$ cat config.mk
export PLATFORM = asap7
export DESIGN_NAME = ocp_master_arbiter
export DESIGN_NICKNAME = d
export VERILOG_FILES = /design/src/rtl/ocp_master_arbiter.sv
export SDC_FILE = /design/constraint.sdc
export NUM_CORES = 1
export LEC_CHECK = 0
export BUFFER_PORTS_ARGS = -buffer_cell BUFx2_ASAP7_75t_R
export CAP_MARGIN = 40
export CORE_MARGIN = 1
export CORE_UTILIZATION = 49
export CORNER = TC
export DETAILED_ROUTE_END_ITERATION = 7
export MAX_ROUTING_LAYER = M5
export PLACE_DENSITY = 0.85
export RECOVER_POWER = 25
export SYNTH_ARGS = -nofsm -noshare
export SYNTH_HDL_FRONTEND = slang
export SYNTH_SLANG_ARGS = --single-unit
$ cat constraint.sdc
# times in ps, capacitances in fF
create_clock -name Clk -period 350 [get_ports Clk]
set_input_delay 35 -clock Clk [delete_from_list [all_inputs] [get_ports Clk]]
set_output_delay 35 -clock Clk [all_outputs]
set_load 1 [all_outputs]
$ cat src/rtl/ocp_master_arbiter.sv
// ---------------------------------------------------------------------------
// ocp_master_arbiter
//
// Arbitrates two requesters onto a single OCP master bridge port. Only one
// transaction is in flight at a time. The winner's op/address/write data are
// latched in IDLE. They are presented to the bridge for exactly one ISSUE
// cycle. Completion (xfer_done) or a timeout is then awaited in WAIT, and the
// result is reported to the winner with a one-cycle done pulse in RESP.
//
// Requester handshake: a requester raises req_rd[i] and/or req_wr[i] and
// holds it until done[i] pulses. done[i] lasts one cycle. err and rdata are
// meaningful only while done is high. A request still asserted in the cycle
// after done is taken as a new request.
//
// Ports
//   Clk, reset          : clock, synchronous active-high reset
//   req_rd, req_wr      : per-requester read / write request (wr wins if both)
//   req_addr0/1         : requester addresses
//   req_wdata0/1        : requester write data
//   gnt                 : one-hot grant, held from ISSUE through RESP
//   done, err, rdata    : completion pulse, timeout flag, read data
//   address, write_data : bridge address / write data (latched values)
//   data_valid          : bridge write data valid (ISSUE, writes only)
//   read_request        : bridge read request (ISSUE only)
//   write_request       : bridge write request (ISSUE only)
//   read_data           : bridge read data
//   xfer_done           : bridge completion pulse (only honoured in WAIT)
//   o_dbg_state         : current FSM state (IDLE=0 ISSUE=1 WAIT=2 RESP=3)
// ---------------------------------------------------------------------------
module ocp_master_arbiter #(
  parameter int         MADDR_WIDTH = 64,
  parameter int         MDATA_WIDTH = 8,
  parameter logic [7:0] TIMEOUT     = 8'd255
) (
  input  logic                   Clk,
  input  logic                   reset,
  input  logic [1:0]             req_rd,
  input  logic [1:0]             req_wr,
  input  logic [MADDR_WIDTH-1:0] req_addr0,
  input  logic [MADDR_WIDTH-1:0] req_addr1,
  input  logic [MDATA_WIDTH-1:0] req_wdata0,
  input  logic [MDATA_WIDTH-1:0] req_wdata1,
  output logic [1:0]             gnt,
  output logic [1:0]             done,
  output logic                   err,
  output logic [MDATA_WIDTH-1:0] rdata,
  output logic [MADDR_WIDTH-1:0] address,
  output logic [MDATA_WIDTH-1:0] write_data,
  output logic                   data_valid,
  output logic                   read_request,
  output logic                   write_request,
  input  logic [MDATA_WIDTH-1:0] read_data,
  input  logic                   xfer_done,
  output logic [1:0]             o_dbg_state
);

  typedef enum logic [1:0] {
    ST_IDLE  = 2'd0,
    ST_ISSUE = 2'd1,
    ST_WAIT  = 2'd2,
    ST_RESP  = 2'd3
  } state_t;

  state_t                 r_state;
  state_t                 w_next;
  logic [1:0]             r_gnt;
  logic                   r_win;
  logic                   r_last_gnt;
  logic                   r_is_wr;
  logic                   r_err;
  logic [7:0]             r_cnt;
  logic [MADDR_WIDTH-1:0] r_addr;
  logic [MDATA_WIDTH-1:0] r_wdata;
  logic [MDATA_WIDTH-1:0] r_rdata;

  logic [1:0]             w_active;
  logic                   w_winner;
  logic                   w_tmo_hit;

  // Round-robin: on a tie the requester that did not win last time goes.
  always_comb begin
    w_active = req_rd | req_wr;
    w_winner = 1'b0;
    if (w_active == 2'b11) begin
      w_winner = ~r_last_gnt;
    end else begin
      w_winner = w_active[1];
    end
  end

  // Counter is cleared on entry to WAIT. The last WAIT cycle is therefore the
  // one in which it reads TIMEOUT-1, giving exactly TIMEOUT WAIT cycles.
  assign w_tmo_hit = ((r_cnt + 8'd1) == TIMEOUT);

  // ---------------------------------------------------------------- FSM
  always_ff @(posedge Clk) begin
    if (reset) begin
      r_state <= ST_IDLE;
    end else begin
      r_state <= w_next;
    end
  end

  always_comb begin
    w_next = r_state;
    case (r_state)
      ST_IDLE:  if (|w_active) w_next = ST_ISSUE;
      ST_ISSUE: w_next = ST_WAIT;
      ST_WAIT:  if (xfer_done || w_tmo_hit) w_next = ST_RESP;
      ST_RESP:  w_next = ST_IDLE;
      default:  w_next = ST_IDLE;
    endcase
  end

  // ---------------------------------------------------------------- datapath
  always_ff @(posedge Clk) begin
    if (reset) begin
      r_gnt      <= 2'b00;
      r_win      <= 1'b0;
      r_last_gnt <= 1'b1;
      r_is_wr    <= 1'b0;
      r_err      <= 1'b0;
      r_cnt      <= 8'd0;
      r_addr     <= '0;
      r_wdata    <= '0;
      r_rdata    <= '0;
    end else begin
      case (r_state)
        ST_IDLE: begin
          if (|w_active) begin
            r_win   <= w_winner;
            r_gnt   <= w_winner ? 2'b10 : 2'b01;
            // A requester raising both rd and wr gets a write.
            r_is_wr <= req_wr[w_winner];
            r_addr  <= w_winner ? req_addr1 : req_addr0;
            r_wdata <= w_winner ? req_wdata1 : req_wdata0;
            r_err   <= 1'b0;
          end
        end
        ST_ISSUE: begin
          r_cnt <= 8'd0;
        end
        ST_WAIT: begin
          // xfer_done takes priority over a coincident timeout.
          if (xfer_done) begin
            r_err <= 1'b0;
            if (!r_is_wr) begin
              r_rdata <= read_data;
            end
          end else if (w_tmo_hit) begin
            r_err   <= 1'b1;
            r_rdata <= '0;
          end else begin
            r_cnt <= r_cnt + 8'd1;
          end
        end
        ST_RESP: begin
          r_gnt      <= 2'b00;
          r_last_gnt <= r_win;
          r_err      <= 1'b0;
        end
        default: begin
          r_gnt <= 2'b00;
        end
      endcase
    end
  end

  // ---------------------------------------------------------------- outputs
  assign gnt           = r_gnt;
  assign done          = (r_state == ST_RESP) ? r_gnt : 2'b00;
  assign err           = (r_state == ST_RESP) & r_err;
  assign rdata         = r_rdata;
  assign address       = r_addr;
  assign write_data    = r_wdata;
  assign read_request  = (r_state == ST_ISSUE) & ~r_is_wr;
  assign write_request = (r_state == ST_ISSUE) & r_is_wr;
  assign data_valid    = (r_state == ST_ISSUE) & r_is_wr;
  assign o_dbg_state   = r_state;

endmodule

$ cat asap7_excerpts/config.mk
# Some lines of asap7/config.mk
# A value set with ?= is a default, which the design's own settings replace.
export DONT_USE_CELLS          = *x1p*_ASAP7* *xp*_ASAP7*
export DONT_USE_CELLS          += SDF* ICG*
export IO_PLACER_H             ?= M4
export IO_PLACER_V             ?= M5
export MIN_ROUTING_LAYER       ?= M2
export MIN_CLK_ROUTING_LAYER   ?= M4
export MAX_ROUTING_LAYER       ?= M7
$ cat asap7_excerpts/tech.lef
# Some lines of asap7/lef/asap7_tech_1x_201209.lef
LAYER M2
  TYPE ROUTING ;
  DIRECTION HORIZONTAL ;
  WIDTH 0.018 ;
  PITCH 0.045 0.036 ;
END M2
LAYER M3
  TYPE ROUTING ;
  DIRECTION VERTICAL ;
  PITCH 0.036 ;
  WIDTH 0.018 ;
END M3
LAYER M4
  TYPE ROUTING ;
  DIRECTION HORIZONTAL ;
  PITCH 0.048 ;
  WIDTH 0.024 ;
END M4
LAYER M5
  TYPE ROUTING ;
  DIRECTION VERTICAL ;
  PITCH 0.048 ;
  WIDTH 0.024 ;
END M5
LAYER M6
  TYPE ROUTING ;
  DIRECTION HORIZONTAL ;
  PITCH 0.064 ;
  WIDTH 0.032 ;
END M6
LAYER M7
  TYPE ROUTING ;
  DIRECTION VERTICAL ;
  PITCH 0.064 ;
  WIDTH 0.032 ;
  TYPE ROUTING ;
  DIRECTION VERTICAL ;
END M7
# Some lines of asap7/lef/asap7sc7p5t_28_R_1x_220121a.lef
SITE asap7sc7p5t
  CLASS CORE ;
  SIZE 0.054 BY 0.270 ;
END asap7sc7p5t
$ cat asap7_excerpts/setRC.tcl
# Some lines of asap7/setRC.tcl
# kohm/um and fF/um, for estimates until the routed wires are extracted.
set_layer_rc -layer M2 -resistance 4.62311E-02 -capacitance 1.84542E-01
set_layer_rc -layer M3 -resistance 3.63251E-02 -capacitance 1.53955E-01
set_layer_rc -layer M4 -resistance 2.03083E-02 -capacitance 1.89434E-01
set_layer_rc -layer M5 -resistance 1.93005E-02 -capacitance 1.71593E-01
set_layer_rc -layer M6 -resistance 1.18619E-02 -capacitance 1.76146E-01
set_layer_rc -layer M7 -resistance 1.25311E-02 -capacitance 1.47030E-01
set_wire_rc -signal -resistance 3.23151E-02 -capacitance 1.73323E-01
set_wire_rc -clock -resistance 5.13971E-02 -capacitance 1.44549E-01
$ cat asap7_excerpts/cells.lib
/* Excerpt of the cell library that the flow read, with its values unchanged. Cells: for some kinds
   of gate, the type with the most instances after synthesis (run 1). It also covers part of the
   worst setup path after layout (run 1). Delay tables are given for some arcs of that path, cut to
   the rows and columns near its slews and loads. Further tables are examples, with their first few
   index points only. Units and nominal conditions, the same in each file, are given once. Other
   cells, attributes and tables are omitted. */
/* asap7/lib/NLDM/asap7sc7p5t_AO_RVT_TT_nldm_211120.lib.gz */
library (asap7sc7p5t_AO_RVT_TT_nldm_211120) {
  delay_model : table_lookup;
  capacitive_load_unit (1,ff);
  leakage_power_unit : "1pW";
  time_unit : "1ps";
  voltage_unit : "1V";
  nom_temperature : 25;
  nom_voltage : 0.7;
  operating_conditions (PVT_0P7V_25C) {
    process : 1;
    temperature : 25;
    voltage : 0.7;
  }
  cell (AO32x1_ASAP7_75t_R) {
    area : 0.11664;
    leakage_power () {
      value : 118.948;
    }
    pin (Y) {
      direction : output;
      function : "(A1 * A2 * A3) + (B1 * B2)";
      max_capacitance : 46.08;
    }
    pin (A1) {
      direction : input;
      capacitance : 0.502399;
      rise_capacitance : 0.498511;
      fall_capacitance : 0.502399;
    }
    pin (A2) {
      direction : input;
      capacitance : 0.416872;
      rise_capacitance : 0.416872;
      fall_capacitance : 0.413182;
    }
    pin (A3) {
      direction : input;
      capacitance : 0.465327;
      rise_capacitance : 0.465327;
      fall_capacitance : 0.461051;
    }
    pin (B1) {
      direction : input;
      capacitance : 0.443051;
      rise_capacitance : 0.443051;
      fall_capacitance : 0.443037;
    }
    pin (B2) {
      direction : input;
      capacitance : 0.401133;
      rise_capacitance : 0.401133;
      fall_capacitance : 0.395474;
    }
  }
}
/* asap7/lib/NLDM/asap7sc7p5t_INVBUF_RVT_TT_nldm_220122.lib.gz */
library (asap7sc7p5t_INVBUF_RVT_TT_nldm_211120) {
  lu_table_template (delay_template_7x7_x1) {
    variable_1 : input_net_transition;
    variable_2 : total_output_net_capacitance;
  }
  cell (BUFx3_ASAP7_75t_R) {
    area : 0.08748;
    pin (Y) {
      direction : output;
      function : "A";
      max_capacitance : 92.16;
      timing () {
        related_pin : "A";
        timing_sense : positive_unate;
        timing_type : combinational;
        cell_rise (delay_template_7x7_x1) {
          index_1 ("5, 10, 20");
          index_2 ("11.52, 23.04, 46.08");
          values ( \
            "29.8402, 45.2127, 75.7325", \
            "31.6066, 46.9681, 77.5072", \
            "34.7612, 50.1283, 80.6707" \
          );
        }
      }
    }
    pin (A) {
      direction : input;
      capacitance : 0.62959;
      rise_capacitance : 0.62959;
      fall_capacitance : 0.629566;
    }
  }
  cell (INVx1_ASAP7_75t_R) {
    area : 0.04374;
    leakage_power () {
      value : 51.1588;
    }
    pin (Y) {
      direction : output;
      function : "!A";
      max_capacitance : 46.08;
    }
    pin (A) {
      direction : input;
      capacitance : 0.619928;
      rise_capacitance : 0.619928;
      fall_capacitance : 0.619647;
    }
  }
}
/* asap7/lib/NLDM/asap7sc7p5t_OA_RVT_TT_nldm_211120.lib.gz */
library (asap7sc7p5t_OA_RVT_TT_nldm_211120) {
  cell (OA21x2_ASAP7_75t_R) {
    area : 0.10206;
    leakage_power () {
      value : 177.822;
    }
    pin (Y) {
      direction : output;
      function : "(A1 * B) + (A2 * B)";
      max_capacitance : 92.16;
    }
    pin (A1) {
      direction : input;
      capacitance : 0.554684;
      rise_capacitance : 0.547145;
      fall_capacitance : 0.554684;
    }
    pin (A2) {
      direction : input;
      capacitance : 0.584891;
      rise_capacitance : 0.583924;
      fall_capacitance : 0.584891;
    }
    pin (B) {
      direction : input;
      capacitance : 0.572654;
      rise_capacitance : 0.572654;
      fall_capacitance : 0.565111;
    }
  }
}
/* asap7/lib/NLDM/asap7sc7p5t_SEQ_RVT_TT_nldm_220123.lib */
library (asap7sc7p5t_SEQ_RVT_TT_nldm_220123) {
  lu_table_template (delay_template_7x7) {
    variable_1 : input_net_transition;
    variable_2 : total_output_net_capacitance;
  }
  power_lut_template (passive_power_template_7x1) {
    variable_1 : input_transition_time;
  }
  cell (DFFHQNx1_ASAP7_75t_R) {
    area : 0.2916;
    leakage_power () {
      value : 229.737;
    }
    pin (QN) {
      direction : output;
      function : "IQN";
      max_capacitance : 46.08;
      timing () {
        related_pin : "CLK";
        timing_sense : non_unate;
        timing_type : rising_edge;
        cell_rise (delay_template_7x7) {
          index_1 ("10, 20, 40");
          index_2 ("0.72, 1.44");
          values ( \
            "48.6113, 53.4897", \
            "51.8696, 56.7494", \
            "57.2704, 62.1524" \
          );
        }
      }
    }
    pin (CLK) {
      direction : input;
      capacitance : 0.474736;
      rise_capacitance : 0.474467;
      fall_capacitance : 0.474736;
      internal_power () {
        when : "(!D * !QN)";
        fall_power (passive_power_template_7x1) {
          index_1 ("5, 10, 20");
          values ( \
            "0.573837, 0.570405, 0.564506" \
          );
        }
      }
    }
    pin (D) {
      direction : input;
      capacitance : 0.558822;
      rise_capacitance : 0.558822;
      fall_capacitance : 0.555706;
    }
    ff (IQN,IQNN) {
      clocked_on : "CLK";
      next_state : "!D";
    }
  }
}
/* asap7/lib/NLDM/asap7sc7p5t_SIMPLE_RVT_TT_nldm_211120.lib.gz */
library (asap7sc7p5t_SIMPLE_RVT_TT_nldm_211120) {
  lu_table_template (delay_template_7x7_x1) {
    variable_1 : input_net_transition;
    variable_2 : total_output_net_capacitance;
  }
  cell (AND2x2_ASAP7_75t_R) {
    area : 0.08748;
    leakage_power () {
      value : 149.786;
    }
    pin (Y) {
      direction : output;
      function : "(A * B)";
      max_capacitance : 92.16;
      timing () {
        related_pin : "B";
        timing_sense : positive_unate;
        timing_type : combinational;
        cell_rise (delay_template_7x7_x1) {
          index_1 ("80, 160");
          index_2 ("1.44, 2.88");
          values ( \
            "35.9253, 39.6315", \
            "44.7857, 48.6958" \
          );
        }
      }
    }
    pin (A) {
      direction : input;
      capacitance : 0.483326;
      rise_capacitance : 0.483326;
      fall_capacitance : 0.470103;
    }
    pin (B) {
      direction : input;
      capacitance : 0.526322;
      rise_capacitance : 0.526025;
      fall_capacitance : 0.526322;
    }
  }
  cell (NAND2x2_ASAP7_75t_R) {
    area : 0.1458;
    pin (Y) {
      direction : output;
      function : "(!A) + (!B)";
      max_capacitance : 92.16;
      timing () {
        related_pin : "B";
        timing_sense : negative_unate;
        timing_type : combinational;
        cell_fall (delay_template_7x7_x1) {
          index_1 ("80, 160, 320");
          index_2 ("1.44, 2.88");
          values ( \
            "16.1875, 21.5632", \
            "19.5109, 26.8865", \
            "21.7025, 32.0302" \
          );
        }
      }
    }
    pin (A) {
      direction : input;
      capacitance : 1.92205;
      rise_capacitance : 1.92205;
      fall_capacitance : 1.84754;
    }
    pin (B) {
      direction : input;
      capacitance : 2.03952;
      rise_capacitance : 2.03814;
      fall_capacitance : 2.03952;
    }
  }
  cell (NOR2x1_ASAP7_75t_R) {
    area : 0.08748;
    pin (Y) {
      direction : output;
      function : "(!A * !B)";
      max_capacitance : 46.08;
      timing () {
        related_pin : "A";
        timing_sense : negative_unate;
        timing_type : combinational;
        cell_rise (delay_template_7x7_x1) {
          index_1 ("10, 20, 40, 80");
          index_2 ("0.72, 1.44");
          values ( \
            "11.0345, 13.9278", \
            "13.4771, 16.6966", \
            "16.7342, 20.6124", \
            "20.8504, 25.9927" \
          );
        }
      }
    }
    pin (A) {
      direction : input;
      capacitance : 1.00136;
      rise_capacitance : 0.963743;
      fall_capacitance : 1.00136;
    }
    pin (B) {
      direction : input;
      capacitance : 1.01718;
      rise_capacitance : 1.01718;
      fall_capacitance : 1.01471;
    }
  }
}
## Word level (Yosys, flattened, before mapping)

Cells that the tools add are included.

| word-level totals | value |
|---|---|
| bits in registers | 96 |
| input port bits | 159 |
| output and inout port bits | 90 |

| cells by class | value |
|---|---|
| add/sub/neg operators | 1 |
| $lt $le $gt $ge | 1 |
| equality and inequality tests | 11 |
| multiplexer cells | 22 |
| bitwise logic cells | 6 |
| reductions and logical operators | 13 |

Operators with widths:

| cell | number |
|---|---|
| $mux W64 | 1 |
| $mux W8 | 6 |
| $pmux W8 S2 | 1 |
| $mux W2 | 5 |
| $ne A2 B2 Y1 const B | 5 |
| $reduce_and A3 Y1 | 3 |
| $add A8 B1 Y8 const B | 1 |
| $eq A8 B8 Y1 const B | 1 |
| $pmux W2 S4 | 1 |
| $eq A2 B2 Y1 const B | 3 |
| $mux W1 | 6 |
| $reduce_and A2 Y1 | 3 |
| $reduce_bool A2 Y1 | 3 |
| $pmux W2 S2 | 1 |
| $and A1 B1 Y1 | 3 |
| $ne A3 B3 Y1 const B | 1 |
| $pmux W1 S3 | 1 |
| $reduce_bool A3 Y1 | 1 |
| $eq A2 B1 Y1 const B | 1 |
| $logic_not A2 Y1 | 1 |
| $lt A1 B2 Y1 const B | 1 |
| $not A1 Y1 | 2 |
| $or A2 B2 Y2 | 1 |
| $reduce_or A2 Y1 | 1 |
| $logic_or A1 B1 Y1 | 1 |

## Logic depth before layout (Yosys ltp)

Gate-level depths: netlist (run 1).

| depth | value |
|---|---|
| word-level depth | 6 |
| depth in mapped cells | 8 |
| mapped depth without buffers | 5 |

## Worst setup path before layout (run 1)

No wires, ideal clock.

| path | value |
|---|---|
| path kind | reg-to-reg |
| start point | register r_cnt[3] |
| end point | register r_cnt[4] |
| library setup time | 20.2 ps |
| arrival | 239.5 ps |
| slack | 90.3 ps |
| stages on the path, launching flop included | 6 |
| path buffers | 0 |
| clock period less this slack | 259.7 ps |
| path through | DFFHQNx1 OR5x1 NOR3x1 OA21x2 AO21x2 AND3x2 |

| on the way | value |
|---|---|
| word-level cells in the longest chain between the ends | 4 |

Ends and longest elaborated chain:

| element | RTL line | source |
|---|---|---|
| start, declared | 71 | `logic [7:0] r_cnt;` |
| start signal, assigned | 154 | `r_cnt <= r_cnt + 8'd1;` |
| $add A8 B1 Y8 (*) | 93, 154 |  |
| $eq A8 B8 Y1 or $mux W8 (tied branches) | 93, 150 |  |
| $ne A2 B2 Y1 (no line) or $mux W8 (tied branches) | n/a |  |
| $reduce_and A3 Y1 (no line) or $pmux W8 S2 (tied branches) | n/a |  |

Mark *: on every way between the ends. The rest lies on a longest branch, timed or not. The select of a mux whose other input is x is not followed.
A chain may end at the register's enable or synchronous reset.

## Worst setup path after layout (run 1)

| path | value |
|---|---|
| start point | register r_state[1] (netlist: o_dbg_state[1]) |
| end point | register r_addr[44] (netlist: address[44]) |

| on the way | value |
|---|---|
| word-level cells in the longest chain between the ends | 2 |

Ends and longest elaborated chain:

| element | RTL line | source |
|---|---|---|
| start, declared | 64 | `state_t r_state;` |
| start signal, assigned | 100 | `r_state <= w_next;` |
| $logic_not A2 Y1 | 128 | `case (r_state)` |
| $reduce_and A2 Y1 (no line) | n/a |  |
| end signal, assigned | 135 | `r_addr <= w_winner ? req_addr1 : req_addr0;` |
| end, declared | 72 | `logic [MADDR_WIDTH-1:0] r_addr;` |

No other way between the ends.

## The excerpt's cells in the synthesized netlist (run 1)

Cells by type:

| cell | number | area (sq um) |
|---|---|---|
| DFFHQNx1 | 96 | 27.994 |
| INVx1 | 88 | 3.849 |
| OA21x2 | 83 | 8.471 |
| AND2x2 | 82 | 7.173 |
| AO32x1 | 73 | 8.515 |
| NOR2x1 | 6 | 0.525 |
| BUFx3 | 2 | 0.175 |
| NAND2x2 | 1 | 0.146 |
| other types (22) | 117 | 11.577 |
| all cells | 548 | 68.424 |

## Slew, load and delay along the final worst setup path (run 1)

Loads are pin plus wire capacitance. Wire resistance can move a delay away from a plain table lookup.

| launch | value |
|---|---|
| path kind | reg-to-reg |
| clock arrival at the launching flip-flop | 64.6 ps |

Arc by arc:

| cell | pins | edges | wire delay to the input (ps) | slew at the input (ps) | load capacitance (fF) | cell delay (ps) | arrival at the output (ps) |
|---|---|---|---|---|---|---|---|
| DFFHQNx1 | CLK->QN | rise->rise | 0.0 | 27.5 | 1.27 | 57.6 | 122.2 |
| AND2x2 | A->Y | rise->rise | 0.1 | 22.9 | 19.52 | 58.3 | 180.6 |
| NAND2x2 | B->Y | rise->fall | 3.2 | 97.6 | 2.62 | 21.6 | 205.4 |
| NOR2x1 | A->Y | fall->rise | 0.2 | 27.7 | 1.35 | 17.8 | 223.3 |
| BUFx3 | A->Y | rise->rise | 0.0 | 18.5 | 35.41 | 61.0 | 284.4 |
| AND2x2 | B->Y | rise->rise | 9.6 | 121.0 | 0.73 | 38.6 | 332.5 |
| OA21x2 | A1->Y | rise->rise | 0.1 | 12.3 | 0.63 | 21.2 | 353.8 |

| at the end point | value |
|---|---|
| arrival | 353.9 ps |
| data required time | 403.4 ps |
| slack | 49.6 ps |

==> flow_metrics.tcl, run 1 <==
set metrics [dict create \
    cp_data_required_time_ps 403 \
    synth.largest_area_cell "DFFHQNx1" \
    start_util 0.501 \
    cellLeakagePower_nw 80.7 \
    dp_hpwl_um 1300 \
    cp_slowest_cell "BUFx3" \
    nets 931 \
    drv_cap 0 \
    area_growth_pct 28.3 \
    report.final.hold_viol_count 0 \
    routedWlPerCell_um 1.96 \
    cpMostUsedCell "AND2x2" \
    hold_class "primary input to register" \
    synth-warning-count 1 \
    critPathTopFamily "simple AND/OR/NAND/NOR gates" \
    reg2reg_depth 6 \
    vias_per_cell 6.84 \
    overflow 0 \
    path_class "register to register" \
    p_per_area_nw_per_um2 9080 \
    avgSynthCellArea_um2 0.125 \
    rrSetupSlack_ps 50 \
    num-fill-cells 728 \
    holdPathEnd "address[20]" \
    routabilityCongestion 0.670 \
    finalClockSkew_ps 4.54 \
    comb_power_share 0.301 \
    route.detailed.drc 0 \
    tns_ps 0 \
    die_w_um 13.8 \
    rsz0062_at_grt "false" \
    p_sw_frac 0.285 \
    max_stage_delay_ps 61 \
    holdPathStages 3 \
    r2r-start "o_dbg_state[1]" \
    ctsHoldBuffers 0 \
    syn_nets 707 \
    m2Wirelength_um 607 \
    vias 5906 \
    routed_wl_um 1690 \
    drive_gt1_frac 0.596 \
    slew_violations 0 \
    period_share 0.858 \
    yosys.area.top_type_share 0.409 \
    r2r-end "address[44]" \
    yosys.cell_count.top_type "DFFHQNx1" \
    tightest_slew_ps 162 \
    max_freq_mhz 3330 \
    core-area_um2 137 \
    cts_inserted_buffers 9 \
    status "completed" \
    track_usage 0.138 \
    slew_headroom 0.492 \
    clkPwrFrac 0.227 \
    ys.flop_type "DFFHQNx1" \
    clock_path_buffers 2 \
    internal_power_w 0.000570 \
    cts_root_buffer "BUFx4" \
    io_pins 249 \
    path_clk_slew_ps 29 \
    ys_ff_latch 96 \
    cts_max_level 3 \
    cts_setup_buffers 0 \
    synth_commonest_cells "DFFHQNx1 (96), INVx1 (88), OA21x2 (83)" \
    peakVddDrop_v 0.00345 \
    wl_m4_um 231 \
    cts.sinks 96 \
    yosysSeqAreaShare 0.409 \
    path_cells "AND2x2 -> NAND2x2 -> NOR2x1 -> BUFx3 -> AND2x2 -> OA21x2" \
    antennaDiodeCount 0 \
    first_iter_violations 133 \
    fin_area_um2 87.8 \
    worstPathMaxFanout 53 \
    endpoint_kind "register" \
    first_pass_iters 4 \
    row_count 43 \
    setup_viol 0 \
    synth_area_um2 68.4 \
    dpl_cell_area_um2 86.1 \
    power_frac_seq 0.472 \
    portBuffers 248 \
    min_period_ps 300 \
    grt_pass1_wl_um 2650 \
    synth_area_leaders "DFFHQNx1 (41%), AO32x1 (12%), OA21x2 (12%)" \
    synthCells 548 \
    ctsResizeCount 0 \
    p_switching_w 0.000227 \
    ys_types 30 \
    route.m3.wl_um 732 \
    hp-start "req_addr0[20]" \
    grt_max_degree 75 \
    cts_tree "done" \
    fp.dieH_um 13.8 \
    critPathLaunchType "register" \
    crit_buf_inv 1 \
    critPathArrivalTime_ps 354 \
    async_flop_share 0 \
    route.antenna.remaining_nets 0 \
    clock_latency_ps 65 \
    dieArea_um2 191 \
    grt_pass1_vias 5654 \
]
-- state kept, by name, summed over array words and instances, names as in the netlist --
signal       cells
address         64
gnt              2
o_dbg_state      2
r_cnt            8
r_err            1
r_is_wr          1
r_last_gnt       1
r_win            1
rdata            8
write_data       8
-- metal layers --
metal	global-route usage	part of all wire
M7	-	0
M6	-	0
M5	0.0561	0.072
M4	0.0406	0.14
M3	0.192	0.43
M2	0.235	0.36
-- layout by cell type, fill, tap and decap left out, drive strengths merged --
master and n:
NAND2 17, OA21 83, AOI221 1, OA211 3, OR2 4, NAND3 2, OA22 1, AOI21 5
OR3 8, NOR3 1, AO222 1, AND3 5, OAI21 5, OR5 1, AO32 73, AND2 82
AO21 5, BUF 274, NOR2 14, AND4 1, DFFHQN 96, INV 91, OR4 4
-- worst max-delay path by stage --
stage | startpoint | endpoint | slack, ps | cells past startpoint
finish | o_dbg_state[1] | address[44] | 50 | 6
floorplan | r_cnt[3] | r_cnt[4] | 90 | 5
global placement | o_dbg_state[0] | address[43] | 55 | 6
global route | o_dbg_state[1] | address[54] | 34 | 6
detailed placement | o_dbg_state[0] | write_data[6] | 51 | 6
CTS | o_dbg_state[0] | write_data[6] | 51 | 6
-- cells by family after synthesis --
kind of cell,count (synthesis),synth area share
simple gates,139,0.190
flops,96,0.409
compound gates,177,0.285
buf+inv,136,0.116
-- layout make-up --
| cell class | instances | area [µm²] | share of cell area |
|---|---|---|---|
| multi-input combinational | 316 | 32.5 | 0.370 |
| sequential | 96 | 28.0 | 0.319 |
| timing repair buffer | 259 | 19.1 | 0.218 |
| inverter | 90 | 3.98 | 0.0454 |
| tap | 86 | 2.51 | 0.0286 |
| clock buffer | 15 | 1.53 | 0.0174 |
| clock inverter | 1 | 0.102 | 0.00116 |
-- power by group through the flow --
stage | registers [W] | logic (W) | clock network (W)
2_1_floorplan | 0.000390 | 0.000177 | 0
3_5_place_dp | 0.000391 | 0.000240 | 0
4_1_cts | 0.000377 | 0.000241 | 0.000183
6_report | 0.000376 | 0.000240 | 0.000181
5_1_grt | 0.000378 | 0.000252 | 0.000193
3_3_place_gp | 0.000390 | 0.000237 | 0
-- through the flow --
step | util | cells | power [W] | hold WS (ps) | worst slack (ps)
6_report | 0.642 | 863 | 0.000797 | 6.88 | 49.6
5_1_grt | 0.642 | 863 | 0.000823 | 1.07 | 34.1
4_1_cts | 0.642 | 863 | 0.000801 | 4.19 | 50.6
3_5_place_dp | 0.630 | 847 | 0.000631 | 60.5 | 50.7
3_3_place_gp | 0.630 | 847 | 0.000628 | 60.3 | 55.2
2_1_floorplan | - | 548 | 0.000567 | 57.7 | 90.3
-- tightest hold or removal path: cells and delay by family --
kind	cells	cell delay, ps
AO/OA/AOI/OAI	1	22
buffers and inverters	1	15
AND/OR/NAND/NOR	1	18
Note: power is estimated with default switching activity, not from simulation.
==> inputs of run 2 (changes only) <==
==> constraint.sdc (replaced) <==
# times in ps, capacitances in fF
create_clock -name Clk -period 300 [get_ports Clk]
set_input_delay 75 -clock Clk [delete_from_list [all_inputs] [get_ports Clk]]
set_output_delay 75 -clock Clk [all_outputs]
set_load 1 [all_outputs]
==> flow_metrics.tcl, run 2 (synthesized netlist as in run 1, its figures left out) <==
set metrics [dict create \
    cts.sinks 96 \
    grt_pass1_wl_um 2710 \
    cts_max_level 3 \
    cts_root_buffer "BUFx4" \
    slew_headroom 0.522 \
    dieArea_um2 191 \
    report.final.hold_viol_count 0 \
    dp.cells 853 \
    nets 938 \
    fin_cells 869 \
    overflow 0 \
    routed_wl_um 1750 \
    endpoint_kind "register" \
    hold_class "primary input to register" \
    antennaDiodeCount 0 \
    clock_path_buffers 2 \
    start_util 0.501 \
    fin_area_um2 89.3 \
    peakVddDrop_v 0.00419 \
    dpl_cell_area_um2 87.0 \
    final_common_cell "BUFx2" \
    path_class "register to register" \
    cp_data_required_time_ps 354 \
    path_clk_slew_ps 26 \
    mostFrequentLayoutCells "BUFx2 (248), DFFHQNx1 (96), INVx1 (88), OA21x2 (83), AND2x2 (82)" \
    grt_pass1_vias 5699 \
    grt_max_degree 76 \
    max_freq_mhz 3470 \
    die_w_um 13.8 \
    first_iter_violations 169 \
    route.detailed.drc 0 \
    reg2reg_depth 6 \
    min_period_ps 288 \
    clock_latency_ps 65 \
    hold_slack_ps 46.5 \
    vias_per_cell 6.81 \
    fp.dieH_um 13.8 \
    finalClockSkew_ps 4.71 \
    portBuffers 248 \
    slew_violations 0 \
    holdPathStages 4 \
    route.antenna.remaining_nets 0 \
    rsz0062_at_grt "false" \
    drv_cap 0 \
    largest_reg_flops 64 \
    num-fill-cells 666 \
    first_pass_iters 4 \
    vias 5916 \
    p_per_area_nw_per_um2 10800 \
    track_usage 0.142 \
    dp_hpwl_um 1330 \
    status "completed" \
    io_pins 249 \
    worstPathMaxFanout 74 \
    period_share 0.960 \
    setup_viol 0 \
    area_growth_pct 30.6 \
    critPathArrivalTime_ps 342 \
    tightest_slew_ps 153 \
    row_count 43 \
    cts_inserted_buffers 9 \
    drive_gt1_frac 0.600 \
    routabilityCongestion 0.682 \
    routedWlPerCell_um 2.01 \
    finish.utilization 0.654 \
    cts_tree "done" \
    core-area_um2 137 \
    critPathLaunchType "register" \
    cellLeakagePower_nw 83.7 \
]
run 2: report_power, final:
group / total, W / internal [W] / switching [W]
registers: 0.000440 / 0.000429 / 0.0000112
logic: 0.000288 / 0.000154 / 0.000134
clock network: 0.000236 / 0.000115 / 0.000121
total: 0.000964 / 0.000698 / 0.000266
run 2: final timing paths:
path                                startpoint          end  slack, ps
worst max-delay path            o_dbg_state[0]  address[44]         12
worst min register to register           r_err        r_err         60
worst max register to register  o_dbg_state[0]  address[44]         12
worst min-delay path              read_data[5]     rdata[5]         47
run 2: cell type report:
type | count | area (µm²) | area share
timing repair buffer | 266 | 20.2 | 0.226
multi-input combinational | 316 | 32.8 | 0.367
tap | 86 | 2.51 | 0.0281
inverter | 90 | 3.98 | 0.0445
clock buffer | 14 | 1.82 | 0.0204
clock inverter | 1 | 0.0729 | 0.000816
sequential | 96 | 28.0 | 0.313
run 2: per-layer routing:
metal / up-vias / global-route usage / wire, µm
M6: 0 / - / 0
M3: 510 / 0.196 / 762
M4: 131 / 0.0383 / 235
M2: 2942 / 0.242 / 614
M5: 0 / 0.0615 / 136
M7: - / - / 0
M1: 2333 / - / -
run 2: what timing repair did:
item,4_1_cts,5_1_grt
setup endpoints to repair,3,5
hold buffers,0,0
resized for setup,1,7
setup buffers,1,0
pin swaps,0,0
cloned,0,0
run 2: per-stage QoR:
step	setup TNS [ps]	setup WS [ps]	total power (W)
floorplan	0	34.8	0.000661
global placement	0	4.82	0.000737
global route	0	0.437	0.000993
detailed placement	-10.1	-2.74	0.000741
finish	0	11.9	0.000964
CTS	0	4.93	0.000966
run 2: critical path: stages (launching register included):
cell,delay [ps]
DFFHQNx1,61
BUFx3,27
AND2x2,25
NAND2x2,15
BUFx6f,31
AO32x1,51
OA21x2,23
